`src/rtl/scan_sequencer_if.sv`:
```
// Bus bundle between the display formatter and the digit scanner.
// The formatter side (master) drives enable, mask and segment words;
// the scanner side (slave) drives the digit selects, segment bus,
// current index and frame pulse.
interface scan_sequencer_if #(
  parameter int N_DIGITS = 4,
  parameter int SEG_W    = 7,
  parameter int IDX_W    = (N_DIGITS > 1) ? $clog2(N_DIGITS) : 1
);
  logic                      en;
  logic [N_DIGITS-1:0]       digit_mask;
  logic [N_DIGITS*SEG_W-1:0] seg_in;
  logic [N_DIGITS-1:0]       sel;
  logic [SEG_W-1:0]          seg_out;
  logic [IDX_W-1:0]          idx;
  logic                      frame_tick;

  modport master (
    output en, digit_mask, seg_in,
    input  sel, seg_out, idx, frame_tick
  );

  modport slave (
    input  en, digit_mask, seg_in,
    output sel, seg_out, idx, frame_tick
  );
endinterface

```
`src/rtl/scan_sequencer.sv`:
```
// Time-multiplexed display scanner. Walks the enabled digits in ascending
// order, showing each for DWELL cycles with a BLANK-cycle dark gap before
// every digit to stop ghosting between neighbours. A one-cycle frame pulse
// marks each wrap back to the lowest enabled digit. All outputs are
// registered and change together on the same edge.
module scan_sequencer #(
  parameter int N_DIGITS       = 4,
  parameter int SEG_W          = 7,
  parameter int DWELL          = 50000,
  parameter int BLANK          = 16,
  parameter bit SEL_ACTIVE_LOW = 1'b0,
  parameter bit SEG_ACTIVE_LOW = 1'b0
) (
  input logic            clk,
  input logic            rst,
  scan_sequencer_if.slave bus
);

  localparam int IDX_W   = (N_DIGITS > 1) ? $clog2(N_DIGITS) : 1;
  localparam int CNT_MAX = (DWELL > BLANK) ? DWELL : BLANK;
  localparam int CNT_W   = $clog2(CNT_MAX + 1);

  localparam logic [CNT_W-1:0] DWELL_LAST = CNT_W'(DWELL - 1);
  localparam logic [CNT_W-1:0] BLANK_LAST = CNT_W'((BLANK > 0) ? (BLANK - 1) : 0);
  localparam bit               HAS_BLANK  = (BLANK > 0);

  localparam logic [N_DIGITS-1:0] SEL_OFF = {N_DIGITS{SEL_ACTIVE_LOW}};
  localparam logic [SEG_W-1:0]    SEG_OFF = {SEG_W{SEG_ACTIVE_LOW}};

  typedef enum logic [1:0] {
    ST_IDLE  = 2'd0,
    ST_BLANK = 2'd1,
    ST_SHOW  = 2'd2
  } state_t;

  // A new digit is always entered through the dark gap, unless it has zero length.
  localparam state_t ENTRY_STATE = HAS_BLANK ? ST_BLANK : ST_SHOW;

  state_t             state_q, state_d;
  logic [IDX_W-1:0]   idx_q, idx_d;
  logic [CNT_W-1:0]   cnt_q, cnt_d;
  logic               tick_d;

  logic [IDX_W-1:0]   first_any;
  logic               any_set;
  logic [IDX_W-1:0]   first_above;
  logic               above_set;

  logic [N_DIGITS-1:0] sel_d;
  logic [SEG_W-1:0]    seg_word;
  logic [SEG_W-1:0]    seg_d;

  // Find the lowest enabled digit overall and the lowest enabled digit above the current one.
  always_comb begin
    first_any   = '0;
    any_set     = 1'b0;
    first_above = '0;
    above_set   = 1'b0;
    for (int i = N_DIGITS - 1; i >= 0; i--) begin
      if (bus.digit_mask[i]) begin
        first_any = IDX_W'(i);
        any_set   = 1'b1;
        if (i > int'(idx_q)) begin
          first_above = IDX_W'(i);
          above_set   = 1'b1;
        end
      end
    end
  end

  // Sequencing decisions: dwell/blank timing, digit advance with wrap detection, enable handling.
  always_comb begin
    state_d = state_q;
    idx_d   = idx_q;
    cnt_d   = cnt_q;
    tick_d  = 1'b0;
    if (!bus.en) begin
      state_d = ST_IDLE;
      idx_d   = '0;
      cnt_d   = '0;
    end else begin
      case (state_q)
        ST_IDLE: begin
          if (any_set) begin
            state_d = ENTRY_STATE;
            idx_d   = first_any;
            cnt_d   = '0;
          end
        end
        ST_BLANK: begin
          if (cnt_q == BLANK_LAST) begin
            state_d = ST_SHOW;
            cnt_d   = '0;
          end else begin
            cnt_d = cnt_q + CNT_W'(1);
          end
        end
        ST_SHOW: begin
          if (cnt_q == DWELL_LAST) begin
            cnt_d = '0;
            if (!any_set) begin
              state_d = ST_IDLE;
              idx_d   = '0;
            end else if (above_set) begin
              state_d = ENTRY_STATE;
              idx_d   = first_above;
            end else begin
              state_d = ENTRY_STATE;
              idx_d   = first_any;
              tick_d  = 1'b1;
            end
          end else begin
            cnt_d = cnt_q + CNT_W'(1);
          end
        end
        default: begin
          state_d = ST_IDLE;
          idx_d   = '0;
          cnt_d   = '0;
        end
      endcase
    end
  end

  // Build the next select and segment words from the upcoming state so pins track the state with no lag.
  always_comb begin
    seg_word = '0;
    sel_d    = SEL_OFF;
    for (int i = 0; i < N_DIGITS; i++) begin
      if (idx_d == IDX_W'(i)) begin
        seg_word = bus.seg_in[i*SEG_W +: SEG_W];
        if (state_d == ST_SHOW) begin
          sel_d[i] = ~SEL_ACTIVE_LOW;
        end
      end
    end
    seg_d = (state_d == ST_SHOW) ? (seg_word ^ SEG_OFF) : SEG_OFF;
  end

  // State, counter, index and all output pins, with synchronous reset to the dark idle condition.
  always_ff @(posedge clk) begin
    if (rst) begin
      state_q        <= ST_IDLE;
      idx_q          <= '0;
      cnt_q          <= '0;
      bus.sel        <= SEL_OFF;
      bus.seg_out    <= SEG_OFF;
      bus.idx        <= '0;
      bus.frame_tick <= 1'b0;
    end else begin
      state_q        <= state_d;
      idx_q          <= idx_d;
      cnt_q          <= cnt_d;
      bus.sel        <= sel_d;
      bus.seg_out    <= seg_d;
      bus.idx        <= idx_d;
      bus.frame_tick <= tick_d;
    end
  end

endmodule
```
`src/flat_wrapper.sv`:
```
// flat-port wrapper written by rule: the top's interface ports become plain ports
module scan_sequencer_flat 
#(
  parameter int N_DIGITS       = 4,
  parameter int SEG_W          = 7,
  parameter int DWELL          = 50000,
  parameter int BLANK          = 16,
  parameter bit SEL_ACTIVE_LOW = 1'b0,
  parameter bit SEG_ACTIVE_LOW = 1'b0
)
  (clk, rst, bus_en, bus_digit_mask, bus_seg_in, bus_sel, bus_seg_out, bus_idx, bus_frame_tick);
  scan_sequencer_if #(.N_DIGITS(N_DIGITS), .SEG_W(SEG_W)) bus_i ();
  input logic clk;
  input logic rst;
  input wire logic [$bits(bus_i.en)-1:0] bus_en;
  input wire logic [$bits(bus_i.digit_mask)-1:0] bus_digit_mask;
  input wire logic [$bits(bus_i.seg_in)-1:0] bus_seg_in;
  output wire logic [$bits(bus_i.sel)-1:0] bus_sel;
  output wire logic [$bits(bus_i.seg_out)-1:0] bus_seg_out;
  output wire logic [$bits(bus_i.idx)-1:0] bus_idx;
  output wire logic [$bits(bus_i.frame_tick)-1:0] bus_frame_tick;
  assign bus_i.en = bus_en;
  assign bus_i.digit_mask = bus_digit_mask;
  assign bus_i.seg_in = bus_seg_in;
  assign bus_sel = bus_i.sel;
  assign bus_seg_out = bus_i.seg_out;
  assign bus_idx = bus_i.idx;
  assign bus_frame_tick = bus_i.frame_tick;
  scan_sequencer #(.N_DIGITS(N_DIGITS), .SEG_W(SEG_W), .DWELL(DWELL), .BLANK(BLANK), .SEL_ACTIVE_LOW(SEL_ACTIVE_LOW), .SEG_ACTIVE_LOW(SEG_ACTIVE_LOW)) u_core (.clk(clk), .rst(rst), .bus(bus_i));
endmodule
```
`config.mk`:
```
export PLATFORM = asap7
export DESIGN_NAME = scan_sequencer_flat
export DESIGN_NICKNAME = d
export VERILOG_FILES = /design/src/rtl/scan_sequencer_if.sv /design/src/rtl/scan_sequencer.sv /design/src/flat_wrapper.sv
export SDC_FILE = /design/constraint.sdc
export NUM_CORES = 1
export LEC_CHECK = 0
export ABC_CLOCK_PERIOD_IN_PS = 320
export BUFFER_PORTS_ARGS = -buffer_cell BUFx2_ASAP7_75t_R
export CORE_UTILIZATION = 32
export CORNER = BC
export CTS_CLUSTER_DIAMETER = 15
export DETAILED_ROUTE_END_ITERATION = 8
export MAX_ROUTING_LAYER = M5
export PLACE_DENSITY = 0.52
export SLEW_MARGIN = 15
export SYNTH_ARGS = -nofsm -noshare
export SYNTH_HDL_FRONTEND = slang
export SYNTH_SLANG_ARGS = --single-unit
```
`constraint.sdc`:
```
# times in ps, capacitances in fF
create_clock -name clk -period 320 [get_ports clk]
set_clock_uncertainty 10 [all_clocks]
set_input_delay 16 -clock clk [delete_from_list [all_inputs] [get_ports clk]]
set_output_delay 16 -clock clk [all_outputs]
set_load 1 [all_outputs]
```
======== Word-level counts from Yosys, hierarchy flattened ========
Index checks and enable logic that the tools add are counted.
operators by class
  equality and inequality tests ........... 9
  divide/modulo/power cells ............... 0
  reductions and logical operators ........ 9
  shift operators ......................... 0
  multiplexer cells ....................... 42
  bitwise operators ....................... 9
  $lt $le $gt $ge ......................... 3
  $mul .................................... 0
  add/sub/neg operators ................... 1
operators by type and width
  kind                     number
  $mux W16                 3
  $pmux W16 S3             1
  $mux W2                  19
  $mux W7                  4
  $add A16 B1 Y16 const B  1
  $eq A16 B16 Y1 const B   1
  $eq A16 B4 Y1 const B    1
  $mux W1                  13
  $pmux W2 S3              2
  $reduce_or A2 Y1         6
  $not A1 Y1               9
  $eq A2 B2 Y1 const B     4
  $reduce_or A5 Y1         1
  $eq A2 B1 Y1 const B     2
  $gt A2 B2 Y1 const A     2
  $logic_not A2 Y1         2
  $gt A1 B2 Y1 const A     1
  $ne A2 B1 Y1 const B     1
storage, ports and cells
  output and inout bits ................... 14
  register bits ........................... 32
  bits in writable memories ............... 0
  latch bits .............................. 0
  ROM bits ................................ 0
  memories ................................ 0

======== Logic depth before layout (Yosys ltp) ========
Gate-level depths: netlist (run 1).
  word-level depth ........................ 17
  gate-level depth with buffers ........... 10
  depth with buffers taken out ............ 7

======== Least setup slack after synthesis (run 1) ========
OpenSTA, ideal clock, no wires.
  path type ............................... flip-flop to flip-flop
  start point ............................. reg u_core.cnt_q[10]
  end point ............................... reg u_core.bus.seg_out[0] (netlist name)
  library setup time ...................... 15.1 ps
  cell stages (with the launch flop) ...... 10
  slack ................................... 51.9 ps
  arrival ................................. 242.9 ps
  cells stage by stage .................... DFFHQNx1 -> AND4x1 -> AND4x2 -> AND5x2 -> OA21x2 -> BUFx6f -> OR3x1 -> BUFx6f -> AND4x1 -> OA31x2
on the way
  longest elaborated chain between the ends .. 9
RTL lines
  item                      RTL line               source
  start: declaration        scan_sequencer.sv:41   logic [CNT_W-1:0] cnt_q, cnt_d;
  start signal: assignment  scan_sequencer.sv:153  cnt_q <= cnt_d;
  $eq A16 B16 Y1            scan_sequencer.sv:99   if (cnt_q == DWELL_LAST) begin
  $mux W2                   scan_sequencer.sv:99
  $pmux W2 S3               scan_sequencer.sv:82   case (state_q)
  $mux W2                   scan_sequencer.sv:77   if (!bus.en) begin
  $logic_not A2 Y1          scan_sequencer.sv:130  if (idx_d == IDX_W'(i)) begin
  $mux W7 (4 in a row)      scan_sequencer.sv:130
Several ways; a longest one is shown, not always the timed one.
A chain may end at the register's enable or synchronous reset.

======== Worst setup path in the final report (run 1) ========
  start point ............................. reg u_core.cnt_q[10]
  end point ............................... reg u_core.bus.seg_out[2] (netlist name)
on the way
  longest elaborated chain between the ends .. 9
RTL lines
  item                  RTL line
  $eq A16 B16 Y1        scan_sequencer.sv:99
  $mux W2               scan_sequencer.sv:99
  $pmux W2 S3           scan_sequencer.sv:82
  $mux W2               scan_sequencer.sv:77
  $logic_not A2 Y1      scan_sequencer.sv:130
  $mux W7 (4 in a row)  scan_sequencer.sv:130
Several ways; a longest one is shown, not always the timed one.

==> metrics, run 1 <==
Vias=2,159; M3 Routed Length=290 um; buffers and inverters on the worst path=1; Finished Core Util=40.2%; Yosys top cell area share=31.8%; Area Overhead vs Synth=22.9%; DIE AREA=134 um2; sequential-to-total area share from yosys stat=31.8%; CP cell instances=AND4x1 > AND4x2 > AND5x2 > OA21x2 > OR3x1 > AND4x1 > OA31x2 > BUFx2; final critical-path setup slack=28.8 ps; # DRC=0; worst slew pin tran=59.9 ps; Finish-stage setup viols=0; CTS tree=built; Remaining Overflow, GRT=0; Adder-Cell Fraction of Synth Area=0%; area leader, netlist=DFFHQNx1; largest net degree at the start of global routing=17; dominant combinational cell family by area after synthesis=simple AND/OR/NAND/NOR gates; DRT antenna net count=0; initial core utilization=32.7%; Synth cell types=35; clock latency at the later pin of the worst-skew pair=38 ps; RSZ-0062 raised after global routing=false; DRT iter0 DRCs=22; share of layout cells above drive strength 1=53.1%; Peak VDD IR=1650 uV; Final #Nets=322; Mean Syn Cell Area=0.134 um2; Slew Limit Fails=0; Routed M2 length=235 um; Tcrit/Tclk final=91.0%; P per Cell Area=8180 nW/um2; xor/xnor share of the synthesized area=3.28%; Pleak=22.9 nW; number of global-route vias before repair=2,149; area of the mapped netlist=29.4 um2; Clock Tree Root=BUFx2; Routed wire per std cell=1.68 um; CP peak stage delay=54 ps; Syn Inst Count=219; final hold slack=4.58 ps; CTS buffer count=5; Clock Sinks=32; row count=35; GP Congestion=0.551; clock slew at reported path FFs=24 ps; fmax=3430 MHz; CP max stage cell=DFFHQNx1; Seq cells post-synth=32; syn nets=254; final hold vios=0; worst hold path class=input pin to register; global-route wire length before repair=985 um; CP max FO=10; Setup Total Neg Slack=0 ps; Tot GR Track Use=7.32%; H-tree depth=2; post_cts resized=0; pre-CTS setup slack=40.2 ps; HPWL Detailed=466 um; CP Class=register to register; largest cells by area after synthesis=DFFHQNx1 (32%), OA31x2 (10%), OA21x2 (7.7%); vias per cell=6.03; Required @ worst endpoint=341 ps; status=completed; Slew HR=81.3%; max-cap viol count=0; Clock Path Buffers=2; CP top delay family=simple AND/OR/NAND/NOR gates; TritonRoute pass-1 iters=4; DIE HEIGHT=11.6 um; Crit path arrival time=312 ps; simple-gate share of the synthesized area=31.8%; DRT Wirelength=600 um; Critical Path End Type=register; Compound-Gate Fraction of Synth Area=25.8%; number of diodes=0; IO buf count=48; startpoint types=register; M4 wire len=44 um; Most common cell on crit path=AND4x1; placeable core area=89.8 um2; IO Pins=49; Die X=11.6 um; Synth Warn #=1; post-layout min period=291 ps
-- per-layer routing --
| layer | vias up | part of all wire, % | track usage [%] |
|---|---|---|---|
| M1 | 928 | - | - |
| M6 | 0 | 0 | - |
| M2 | 1115 | 39 | 11.7 |
| M5 | 0 | 4.8 | 1.88 |
| M3 | 85 | 48 | 11.7 |
| M7 | - | 0 | - |
| M4 | 31 | 7.3 | 1.99 |
-- layout by cell type (no fill, tap or decap), types with 7 or more instances in the layout --
cell	instances
OA21x2	22
NAND2x1	15
DFFHQNx1	32
AND3x1	15
INVx1	20
AND4x2	8
NOR2x1	7
OAI21x1	7
AND2x2	11
AND4x1	15
OA31x2	14
BUFx2	73
-- synth_stat cells --
cell      number
DFFHQNx1      32
OA21x2        22
INVx1         20
AND3x1        15
AND4x1        15
NAND2x1       15
OA31x2        14
AND2x2        11
AND4x2         8
NOR2x1         7
OAI21x1        7
BUFx6f         6
AO21x1         5
OR3x1          5
OR2x2          4
OR4x1          4
XOR2x2         4
AOI21x1        3
BUFx3          3
AND5x1         2
OA211x2        2
XNOR2x2        2
AND2x4         1
AND5x2         1
AO32x1         1
AOI211x1       1
BUFx2          1
INVx2          1
NAND3x1        1
NOR3x1         1
OA22x2         1
OR2x4          1
OR3x4          1
OR4x2          1
OR5x1          1
-- flip-flops by register name, summed over array words and instances, names as in the netlist --
signal	cells
u_core.bus.seg_out	7
u_core.cnt_q	16
u_core.bus.sel	4
u_core.bus.frame_tick	1
u_core.state_q	2
u_core.idx_q	2
-- final timing paths --
kind,cells past startpoint,slack [ps],start,to
worst max-delay path,8,29,u_core.cnt_q[10]$_SDFFE_PP0P_,u_core.bus.seg_out[2]$_SDFF_PP0_
worst min-delay path,4,5,bus_seg_in[7],u_core.bus.seg_out[0]$_SDFF_PP0_
worst max register to register,8,29,u_core.cnt_q[10]$_SDFFE_PP0P_,u_core.bus.seg_out[2]$_SDFF_PP0_
worst min register to register,2,36,u_core.cnt_q[1]$_SDFFE_PP0P_,u_core.cnt_q[1]$_SDFFE_PP0P_
-- cell type report --
type                            instances  area [um2]
Sequential cell                        32        9.33
Inverter                               21       0.933
Clock buffer                            7       0.598
Timing Repair Buffer                   71        5.22
Clock inverter                          1      0.0729
Fill cell                             471        53.7
Multi-Input combinational cell        156        17.9
Tap cell                               70        2.04
-- per-stage QoR --
step	cell area, um2	total power [mW]	std cells
after floorplan	29.3	0.194	219
after global placement	33.9	0.205	330
after detailed placement	33.9	0.205	330
after CTS	36.1	0.297	358
after global routing	36.1	0.304	358
final	36.1	0.295	358
-- timing repair --
action | in CTS | in global routing
endpoints found under the hold margin | 12 | 0
setup buffers | 0 | 0
hold buffers | 20 | 0
-- worst min-delay path, delay by kind of cell --
family / cells / cell delay, ps
buffers and inverters: 2 / 23
AO/OA/AOI/OAI: 1 / 16
AND/OR/NAND/NOR: 1 / 11
-- power by group --
group | internal [mW] | leakage (nW) | switching, mW
registers | 0.150 | 5.28 | 0.00114
clock network | 0.0377 | 0.440 | 0.0556
logic | 0.0273 | 17.2 | 0.0228
total | 0.215 | 22.9 | 0.0795
-- kinds of logic (layout without fill, tap and decap cells) --
logic type	Yosys count	after routing
AND/OR/NAND/NOR	94	94
AO/OA/AOI/OAI	56	56
flip-flops	32	32
XOR/XNOR	6	6
buffers and inverters	31	100
Note: power is estimated with default switching activity, not from simulation.
==> run 2: changes to the inputs <==
--- a/config.mk
+++ b/config.mk
@@ -7,13 +7,13 @@
 export LEC_CHECK = 0
 export ABC_CLOCK_PERIOD_IN_PS = 320
 export BUFFER_PORTS_ARGS = -buffer_cell BUFx2_ASAP7_75t_R
-export CORE_UTILIZATION = 32
+export CORE_UTILIZATION = 51
 export CORNER = BC
 export CTS_CLUSTER_DIAMETER = 15
 export DETAILED_ROUTE_END_ITERATION = 8
 export MAX_ROUTING_LAYER = M5
-export PLACE_DENSITY = 0.52
-export SLEW_MARGIN = 15
+export PLACE_DENSITY = 0.75
+export SETUP_SLACK_MARGIN = 30.0
 export SYNTH_ARGS = -nofsm -noshare
 export SYNTH_HDL_FRONTEND = slang
 export SYNTH_SLANG_ARGS = --single-unit
==> run 2 against run 1 <==
Effect of this change:
- utilization increased by 24 points
- fmax grew 4.2%
- worst setup slack better by 12 ps
- first-iteration DRC count rose to 2.7 times the previous value
- routed wire length shrank 6.7%
- non-clock buffer count unchanged
- sequential share of layout area grew 0.35 points
- power is 0.33% higher
- combinational power increased by 4.2%
- cell area fell by 1.3%
- highest routed layer unchanged
==> metrics, run 2 (synthesis gave the netlist of run 1 again) <==
Vias=2,232 (+3.4%); Finish-stage setup viols=0 (unchanged); CP max stage cell=DFFHQNx1; Area Overhead vs Synth=21.3%; Setup Total Neg Slack=0 ps (unchanged); max-cap viol count=0 (unchanged); clock slew at reported path FFs=24 ps (about the same); global-route wire length before repair=920 um (-6.6%); share of layout cells above drive strength 1=53.1% (unchanged); fmax=3580 MHz (+4.2%); P per Cell Area=8320 nW/um2 (+1.7%); number of diodes=0 (unchanged); post-layout min period=280 ps (-11.6 ps); Routed wire per std cell=1.64 um (-2.3%); CP top delay family=simple AND/OR/NAND/NOR gates; IO Pins=49 (unchanged); Slew Limit Fails=0 (unchanged); worst hold path class=input pin to register; Required @ worst endpoint=340 ps (about the same); M4 wire len=58 um (+32%); Pleak=22.6 nW (-1.3%); GP Congestion=0.572 (+3.7%); DIE AREA=91.9 um2 (-31%); Peak VDD IR=2000 uV (+21%); CP Class=register to register; Crit path arrival time=300 ps (-12 ps); initial core utilization=53.3% (+21 points); largest net degree at the start of global routing=17 (unchanged); vias per cell=6.53 (+8.2%); CP max FO=10 (unchanged); Clock Sinks=32 (unchanged); buffers and inverters on the worst path=0 (-1); RSZ-0062 raised after global routing=false; TritonRoute pass-1 iters=4 (unchanged); CTS tree=built; most common cell after layout, fill and taps aside=BUFx2; CP cell instances=AND4x1 > AND4x2 > AND5x2 > OA21x2 > OR3x1 > AND4x1 > OA31x2; placeable core area=55.1 um2 (-39%); status=completed; M3 Routed Length=259 um (-11%); Remaining Overflow, GRT=0 (unchanged); DRT Wirelength=560 um (-6.7%); CTS buffer count=5 (unchanged); Die X=9.59 um (-17%); worst slew pin tran=59.8 ps (-0.139 ps); DRT iter0 DRCs=59 (+170%); row count=27 (-23%); startpoint types=register; DRT antenna net count=0 (unchanged); Slew HR=81.3% (about the same); IO buf count=48 (unchanged); Most common cell on crit path=AND4x1; HPWL Detailed=426 um (-8.7%); Routed M2 length=213 um (-9.4%); Layout Cells excl Fill=342 (-4.5%); Final #Nets=322 (unchanged); final hold vios=0 (unchanged); placed cell count=313 (-5.2%); max FFs per register=16 (unchanged); number of fill cells in the layout=281 (-40%); clock latency at the later pin of the worst-skew pair=38 ps (about the same); Clock Path Buffers=2 (unchanged); Critical Path End Type=register; Tcrit/Tclk final=87.4% (-3.6 points); most frequent cells in the layout=BUFx2 (74), DFFHQNx1 (32), OA21x2 (22), INVx1 (20); DIE HEIGHT=9.59 um (-17%); Reg with most FFs=u_core.cnt_q; Tot GR Track Use=10.2% (+2.9 points); # DRC=0 (unchanged); Clock Tree Root=BUFx2; Total Power=296 uW (+0.33%); H-tree depth=2 (unchanged); CP peak stage delay=54 ps (about the same); Top Registers=u_core.cnt_q x16, u_core.bus.seg_out x7, u_core.bus.sel x4; number of global-route vias before repair=2,118 (-1.4%)
## run 2: per-layer routing
| metal | track usage (%) | vias up | share of wire, % |
|---|---|---|---|
| M1 | - | 928 | - |
| M2 | 17.8 | 1151 | 38 |
| M3 | 15.3 | 124 | 46 |
| M4 | 2.78 | 29 | 10 |
| M5 | 2.48 | 0 | 5.2 |
| M6 | - | 0 | 0 |
| M7 | - | - | 0 |
## run 2: through the flow
| step | hold slack [ps] | utilization, % | area (um2) | setup WS, ps |
|---|---|---|---|---|
| detailed placement | 30.5 | 60.6 | 33.4 | 39.8 |
| finish | 4.21 | 64.6 | 35.6 | 40.4 |
| CTS | 2.99 | 64.6 | 35.6 | 41.9 |
| global placement | 30.9 | 60.6 | 33.4 | 42.6 |
| floorplan | 13.9 | - | 29.3 | 51.9 |
| global route | 2.41 | 64.6 | 35.6 | 33.3 |
## run 2: power by group
group          switching [mW]  internal (mW)  total (mW)
clock                  0.0545         0.0377      0.0922
combinational          0.0233         0.0289      0.0522
sequential            0.00112          0.150       0.152
## run 2: path summary, 6_finish.rpt
check | endpoint | start | cells past startpoint | slack (ps)
worst min register to register | u_core.cnt_q[1]$_SDFFE_PP0P_ | u_core.cnt_q[1]$_SDFFE_PP0P_ | 2 | 37
worst max-delay path | u_core.bus.seg_out[5]$_SDFF_PP0_ | u_core.cnt_q[10]$_SDFFE_PP0P_ | 7 | 40
worst max register to register | u_core.bus.seg_out[5]$_SDFF_PP0_ | u_core.cnt_q[10]$_SDFFE_PP0P_ | 7 | 40
worst min-delay path | u_core.bus.seg_out[0]$_SDFF_PP0_ | bus_seg_in[0] | 4 | 4
## run 2: tightest hold or removal path, stage by stage
cell and delay (ps):
BUFx2 10, BUFx2 12, OA21x2 11, OA31x2 15
## run 2: area by class of cell
cell class	instances	area [um2]	share of cell area [%]
clock buffer	7	0.598	1.68
timing repair buffer	71	5.21	14.6
tap	54	1.57	4.42
clock inverter	1	0.0729	0.205
sequential	32	9.33	26.2
inverter	21	0.933	2.62
multi-input combinational	156	17.9	50.2
## run 2: what timing repair did
action,4_1_cts,5_1_grt
setup buffers,0,0
endpoints found under the hold margin,12,0
resized for setup,0,0
hold buffers,21,0
